<file path="config.mk">
export PLATFORM = asap7
export DESIGN_NAME = echo_feedback_mixer
export DESIGN_NICKNAME = d
export VERILOG_FILES = /design/src/rtl/echo_feedback_mixer.sv
export SDC_FILE = /design/constraint.sdc
export NUM_CORES = 2
export LEC_CHECK = 0
export BUFFER_PORTS_ARGS = -buffer_cell BUFx2_ASAP7_75t_R
export CAP_MARGIN = 30
export CORE_MARGIN = 1.5
export CORE_UTILIZATION = 64
export CORNER = WC
export DETAILED_ROUTE_END_ITERATION = 10
export PLACE_DENSITY_LB_ADDON = 0.25
export SYNTH_ARGS = -nofsm -noshare
export SYNTH_HDL_FRONTEND = slang
export SYNTH_SLANG_ARGS = --single-unit
</file>
<file path="constraint.sdc">
# times in ps, capacitances in fF
create_clock -name clk -period 1940 [get_ports clk]
set_input_delay 97 -clock clk [delete_from_list [all_inputs] [get_ports clk]]
set_output_delay 97 -clock clk [all_outputs]
set_load 3 [all_outputs]
</file>
<file path="src/rtl/echo_feedback_mixer.sv">
// Echo feedback/mix engine: forms buffer write-back and audible output
// from dry + gain*delayed, and glides the buffer delay toward a target.
//
// Ports:
//   clk, reset_n               clock, async active-low reset
//   dry_valid, dry_sample      dry input strobe and sample
//   dly_valid, dly_sample      delayed sample from the buffer (level valid)
//   fb_gain, mix_gain          unsigned Q0.GAIN_WIDTH gains
//   target_delay               requested delay length in samples
//   delay_samples              current (gliding) delay length to buffer
//   wr_valid, wr_sample        write-back strobe and sample
//   out_valid, out_sample      audible output strobe and sample
module echo_feedback_mixer #(
    parameter int DATA_WIDTH = 32,
    parameter int ADDR_WIDTH = 16,
    parameter int GAIN_WIDTH = 16
) (
    input  logic                  clk,
    input  logic                  reset_n,
    input  logic                  dry_valid,
    input  logic [DATA_WIDTH-1:0] dry_sample,
    input  logic                  dly_valid,
    input  logic [DATA_WIDTH-1:0] dly_sample,
    input  logic [GAIN_WIDTH-1:0] fb_gain,
    input  logic [GAIN_WIDTH-1:0] mix_gain,
    input  logic [ADDR_WIDTH-1:0] target_delay,
    output logic [ADDR_WIDTH-1:0] delay_samples,
    output logic                  wr_valid,
    output logic [DATA_WIDTH-1:0] wr_sample,
    output logic                  out_valid,
    output logic [DATA_WIDTH-1:0] out_sample
);

    localparam int PW = DATA_WIDTH + GAIN_WIDTH + 1;
    localparam int SW = DATA_WIDTH + 1;
    localparam logic signed [DATA_WIDTH-1:0] SAT_MAX = {1'b0, {(DATA_WIDTH-1){1'b1}}};
    localparam logic signed [DATA_WIDTH-1:0] SAT_MIN = {1'b1, {(DATA_WIDTH-1){1'b0}}};

    // Stage 1 capture
    logic                         v1;
    logic signed [DATA_WIDTH-1:0] dry1;
    logic signed [DATA_WIDTH-1:0] d1;
    logic        [GAIN_WIDTH-1:0] fb1;
    logic        [GAIN_WIDTH-1:0] mix1;

    // Stage 2 scaled products
    logic                         v2;
    logic signed [DATA_WIDTH-1:0] dry2;
    logic signed [SW-1:0]         pfb2;
    logic signed [SW-1:0]         pmix2;

    // Stage 3 wide sums
    logic                         v3;
    logic signed [SW-1:0]         wr3;
    logic signed [SW-1:0]         out3;

    logic                         v4;

    logic signed [PW-1:0]         d_ext;
    logic signed [PW-1:0]         fb_ext;
    logic signed [PW-1:0]         mix_ext;
    logic signed [PW-1:0]         pfb_full;
    logic signed [PW-1:0]         pmix_full;
    logic                         unused_lsbs;

    logic [ADDR_WIDTH-1:0]        eff_target;

    function automatic logic [DATA_WIDTH-1:0] sat(input logic signed [SW-1:0] x);
        if (x[SW-1] != x[SW-2]) begin
            sat = x[SW-1] ? SAT_MIN : SAT_MAX;
        end else begin
            sat = x[DATA_WIDTH-1:0];
        end
    endfunction

    // Gains are zero-extended so they multiply as non-negative signed values.
    always_comb begin
        d_ext     = PW'(d1);
        fb_ext    = PW'({1'b0, fb1});
        mix_ext   = PW'({1'b0, mix1});
        pfb_full  = d_ext * fb_ext;
        pmix_full = d_ext * mix_ext;
    end

    // Dropping the low GAIN_WIDTH bits is the arithmetic shift (floor).
    assign unused_lsbs = ^{pfb_full[GAIN_WIDTH-1:0], pmix_full[GAIN_WIDTH-1:0]};

    // A zero target is treated as one sample; target is never below 1,
    // so stepping toward it can never wrap.
    assign eff_target = (target_delay == '0) ? ADDR_WIDTH'(1) : target_delay;

    always_ff @(posedge clk or negedge reset_n) begin
        if (!reset_n) begin
            v1   <= 1'b0;
            dry1 <= '0;
            d1   <= '0;
            fb1  <= '0;
            mix1 <= '0;
        end else begin
            v1 <= dry_valid;
            if (dry_valid) begin
                dry1 <= dry_sample;
                d1   <= dly_valid ? dly_sample : '0;
                fb1  <= fb_gain;
                mix1 <= mix_gain;
            end
        end
    end

    always_ff @(posedge clk or negedge reset_n) begin
        if (!reset_n) begin
            v2    <= 1'b0;
            dry2  <= '0;
            pfb2  <= '0;
            pmix2 <= '0;
            v3    <= 1'b0;
            wr3   <= '0;
            out3  <= '0;
        end else begin
            v2    <= v1;
            dry2  <= dry1;
            pfb2  <= pfb_full[PW-1:GAIN_WIDTH];
            pmix2 <= pmix_full[PW-1:GAIN_WIDTH];
            v3    <= v2;
            wr3   <= SW'(dry2) + pfb2;
            out3  <= SW'(dry2) + pmix2;
        end
    end

    always_ff @(posedge clk or negedge reset_n) begin
        if (!reset_n) begin
            v4         <= 1'b0;
            wr_sample  <= '0;
            out_sample <= '0;
        end else begin
            v4 <= v3;
            if (v3) begin
                wr_sample  <= sat(wr3);
                out_sample <= sat(out3);
            end
        end
    end

    assign wr_valid  = v4;
    assign out_valid = v4;

    always_ff @(posedge clk or negedge reset_n) begin
        if (!reset_n) begin
            delay_samples <= ADDR_WIDTH'(1);
        end else if (dry_valid) begin
            if (delay_samples < eff_target) begin
                delay_samples <= delay_samples + ADDR_WIDTH'(1);
            end else if (delay_samples > eff_target) begin
                delay_samples <= delay_samples - ADDR_WIDTH'(1);
            end
        end
    end

endmodule

</file>
* Word-level counts from Yosys, hierarchy flattened
Index checks and enable logic that the tools add are counted.
Storage, ports and cells: output and inout bits 82, bits in registers 344, logic and storage cells 37
Cells by class: $lt $le $gt $ge 2, eq/ne operators 2, multipliers 2, muxes and demuxes 8, $add $sub $neg 4, reduce and logical (&&, ||, !) cells 3
Operators with widths (count):
- two-way mux 32 bit | 5
- multiplier 32 x 17 -> 49 bit | 2
- adder 32 x 33 -> 33 bit | 2
- two-way mux 16 bit | 3
- adder 16 x 1 -> 16 bit, second input constant | 1
- greater-than comparator 16 bit | 1
- logical NOT 16 bit | 1
- less-than comparator 16 bit | 1
- subtractor 16 x 1 -> 16 bit, second input constant | 1
- != test 1 bit | 2
- AND reduction 2 bit | 1
- nonzero test 2 bit | 1

* Depth between registers and ports, before layout
depth after elaboration 5, mapped depth 29

* Worst setup path before layout
No wires, ideal clock.
kind flip-flop to flip-flop, start point reg d1[2], end point reg pmix2[18], arrival time 1465.4 ps, clock period less this slack 1499.6 ps, cell stages (with the launch flop) 25, buffers on the path 6, setup time 34.2 ps, path slack 440.4 ps, data required time 1905.8 ps, cell sequence DFFASRHQNx1 > BUFx2 > BUFx2 > BUFx2 > BUFx2 > BUFx2 > NOR2x1 > FAx1 > BUFx2 > XNOR2x2 > XNOR2x2 > NOR2x1 > FAx1 > AND2x2 > OA21x2 > OR4x1 > OR5x1 > AND2x2 > AO221x1 > NAND3x1 > AO211x2 > AOI21x1 > OA211x2 > OA21x2 > XNOR2x2
Between the ends: cells in the longest elaborated chain, start to end 1
RTL lines:
- start: declaration | RTL line 42 | logic signed [DATA_WIDTH-1:0] d1;
- start signal: assignment | RTL line 103 | d1 <= dly_valid ? dly_sample : '0;
- multiplier 32 x 17 -> 49 bit | RTL line 82 | pmix_full = d_ext * mix_ext;
- via pmix_full[34] | RTL line 63 | logic signed [PW-1:0] pmix_full;
- end signal: assignment | RTL line 123 | pmix2 <= pmix_full[PW-1:GAIN_WIDTH];
- end: declaration | RTL line 50 | logic signed [SW-1:0] pmix2;
The timed path passes the listed nets, and every way through them passes these cells. A chain may end at the register's enable or synchronous reset.

* Worst setup path in the final report
start point reg fb1[3], end point reg pfb2[26]
Between the ends: cells in the longest elaborated chain, start to end 1
RTL lines:
- start: declaration | RTL line 43 | logic [GAIN_WIDTH-1:0] fb1;
- start signal: assignment | RTL line 104 | fb1 <= fb_gain;
- multiplier 32 x 17 -> 49 bit | RTL line 81 | pfb_full = d_ext * fb_ext;
- via pfb_full[42] | RTL line 62 | logic signed [PW-1:0] pfb_full;
- end signal: assignment | RTL line 122 | pfb2 <= pfb_full[PW-1:GAIN_WIDTH];
- end: declaration | RTL line 49 | logic signed [SW-1:0] pfb2;
The timed path passes the listed nets, and every way through them passes these cells.

==> out/metrics.csv <==
metric;value;unit
run_status;finished clean;
fin_worst_skew;20.0;ps
synthDistinctLibCells;45;
vias;51900;
synth_top_area_cell;FAx1;
layout-area-overhead-vs-synth;4.64;%
worstSetupStartpointType;flop;
hold_path_class;in2reg;
tightestPinTransition;275;ps
syn_area_per_cell;0.115;µm²
dp_hpwl;12800;µm
synthTopCellsByArea;FAx1 (24%), DFFASRHQNx1 (17%), NOR2x1 (11%);
synthArstFlopShare;100;%
irDropWorstVdd;2.12;mV
clk-insertion-delay-late;149;ps
utilization;67.8;%
path_class;reg2reg;
grt_pass1_wl;25900;µm
drv_cap;0;
dieHeight;37.7;µm
period_minus_slack;1544;ps
core;1190;µm²
synth_cells;6696;
yosysWarnings;1;
rows;127;
grt_start_max_net_pins;76;
clock-root-buffer;BUFx8;
die-area;1420;µm²
rsz0062_at_grt;no;
numPortBuffers;197;
netlist_top_cells_count;INVx1 (1882), NOR2x1 (957), FAx1 (915);
timing.final.crit_share;79.6;%
nets;8102;
synth-main-ff-cell;DFFASRHQNx1;
syn-cell-area;769;µm²
die_w;37.7;µm
worstPathArrival;1656;ps
htreeDepth;1;
post_route_cells_drive_above_1_share;26.1;%
fin_setup_tns;0;ps
worst_ep_required_time;2052;ps
slew_headroom;14.1;%
p_leak;7980;nW
ios;198;
finalSetupViolations;0;
grt_usage;13.7;%
clock.fmax;0.647;GHz
grt_pass1_vias;50400;
finalMaxSlewViolations;0;
gr-total-overflow;0;
ys_seq_area_share;17.0;%
routedWlPerCell;2.15;µm
cts_tree;done;
drt_pass1_iterations;5;
wl;15900;µm
cts_buffers;22;
ys_ff_latch;344;
gp_congestion;0.615;
viasPerCell;7.01;
drc_errors;0;
initial_core_util;64.8;%
drtAntennaViolNets;0;
powerDensity;3030;nW/µm²
num_antenna_cells;0;
clkSlewWorstSetupHoldPaths;24;ps
yosysMostFrequentCell;INVx1;
cts.sinks;344;
yosysTopAreaCellShare;24.3;%
hold_violations;0;
clockBufferDepth;3;
drt_iter0_markers;1242;
crit_fanout;28;
cp-end-kind;flop;
-- critical path: stages, from the launching register on --
cell and delay, ps:
DFFASRHQNx1 152, BUFx2 146, NOR2x1 67, FAx1 81, INVx1 30, FAx1 57, INVx1 29, FAx1 72
INVx1 28, FAx1 79, INVx1 36, FAx1 68, INVx1 31, FAx1 203, XOR2x2 93, AND2x2 37
INVx1 13, OR3x1 41, OA21x2 46, OA21x2 43, OR3x1 44, OA211x2 54, XNOR2x2 45
-- report_power, final --
group	switching, W	internal [W]
logic	0.00102	0.000959
clock network	0.0000633	0.0000654
registers	0.0000557	0.000265
-- area by class of cell --
type,count,area (µm²)
fill,6280,382
clock inverter,12,1.65
timing repair buffer,387,30.3
sequential,344,130
multi-input combinational,4089,528
clock buffer,27,7.32
tap,318,9.27
tie,344,15.0
inverter,1883,82.4
-- final timing paths --
| check | endpoint | cells past startpoint | start | slack (ps) |
|---|---|---|---|---|
| worst max-delay path | pfb2[26] | 22 | fb1[3] | 396 |
| worst min-delay path | dry1[30] | 3 | dry_sample[30] | 7 |
| worst max register to register | pfb2[26] | 22 | fb1[3] | 396 |
| worst min register to register | v3 | 1 | v2 | 59 |
| max in group asynchronous | delay_samples[0] | 5 | reset_n | 1494 |
| min in group asynchronous | out_sample[8] | 3 | reset_n | 23 |
-- cell usage in the layout, fill, tap and decap left out, types with 7 or more instances in the layout --
cell type and instances:
AOI211x1 32, OA22x2 11, OR5x1 13, AND4x1 34, TIEHIx1 344, AO31x2 10
BUFx5 29, AND2x2 146, AO21x1 250, NOR2x1 957, FAx1 915, INVx1 1880
XNOR2x2 314, BUFx3 32, DFFASRHQNx1 344, MAJx2 264, NAND2x1 118, OA31x2 7
OA21x2 144, AOI21x1 20, NOR3x1 7, XOR2x2 191, OA211x2 33, OR2x2 291
AO221x1 11, BUFx8 7, OR3x1 125, OAI21x1 39, BUFx2 324, AND3x1 77
OR4x1 42, BUFx16f 19
-- kinds of logic (layout without fill, tap and decap cells) --
family / after synthesis / in the layout / share of synthesized area [%]
compound gates: 582 / 582 / 8.30
xor+xnor: 508 / 508 / 10.6
fa+ha+maj: 1179 / 1179 / 28.8
buf+inv: 2262 / 2309 / 14.3
flops: 344 / 344 / 17.0
other cells: 1 / 344 / 0.00569
simple gates: 1820 / 1820 / 21.0
-- stage by stage --
step	total power (W)	hold WS [ps]	std cells	cell area, µm²	worst slack, ps
finish	0.00244	6.94	7404	805	396
global route	0.00254	0.0117	7404	805	343
CTS	0.00244	0.343	7403	805	410
detailed placement	0.00231	68.9	7265	789	423
global placement	0.00229	67.4	7265	789	432
floorplan	0.00209	54.2	7039	784	440
-- routing by layer --
layer / vias up / wire (µm) / global-route usage (%) / share of wire (%)
M7: - / 0 / 0 / 0
M1: 17800 / - / - / -
M3: 4011 / 8500 / 30.4 / 53
M4: 242 / 2240 / 3.05 / 14
M2: 29800 / 4900 / 31.9 / 31
M6: 0 / 0 / 0 / 0
M5: 2 / 251 / 1.40 / 1.6
-- flip-flops by register name (all words and copies together), names as in the netlist, 16 cells and up --
name	count
pfb2	33
d1	32
wr3	33
delay_samples	16
pmix2	33
dry1	32
wr_sample	32
out_sample	32
dry2	32
out3	33
mix1	16
fb1	16
-- what timing repair did --
action,4_1_cts,5_1_grt
setup buffers,0,0
hold buffers,99,1
hold endpoints to repair,134,1
(Power assumes the default switching activity.)
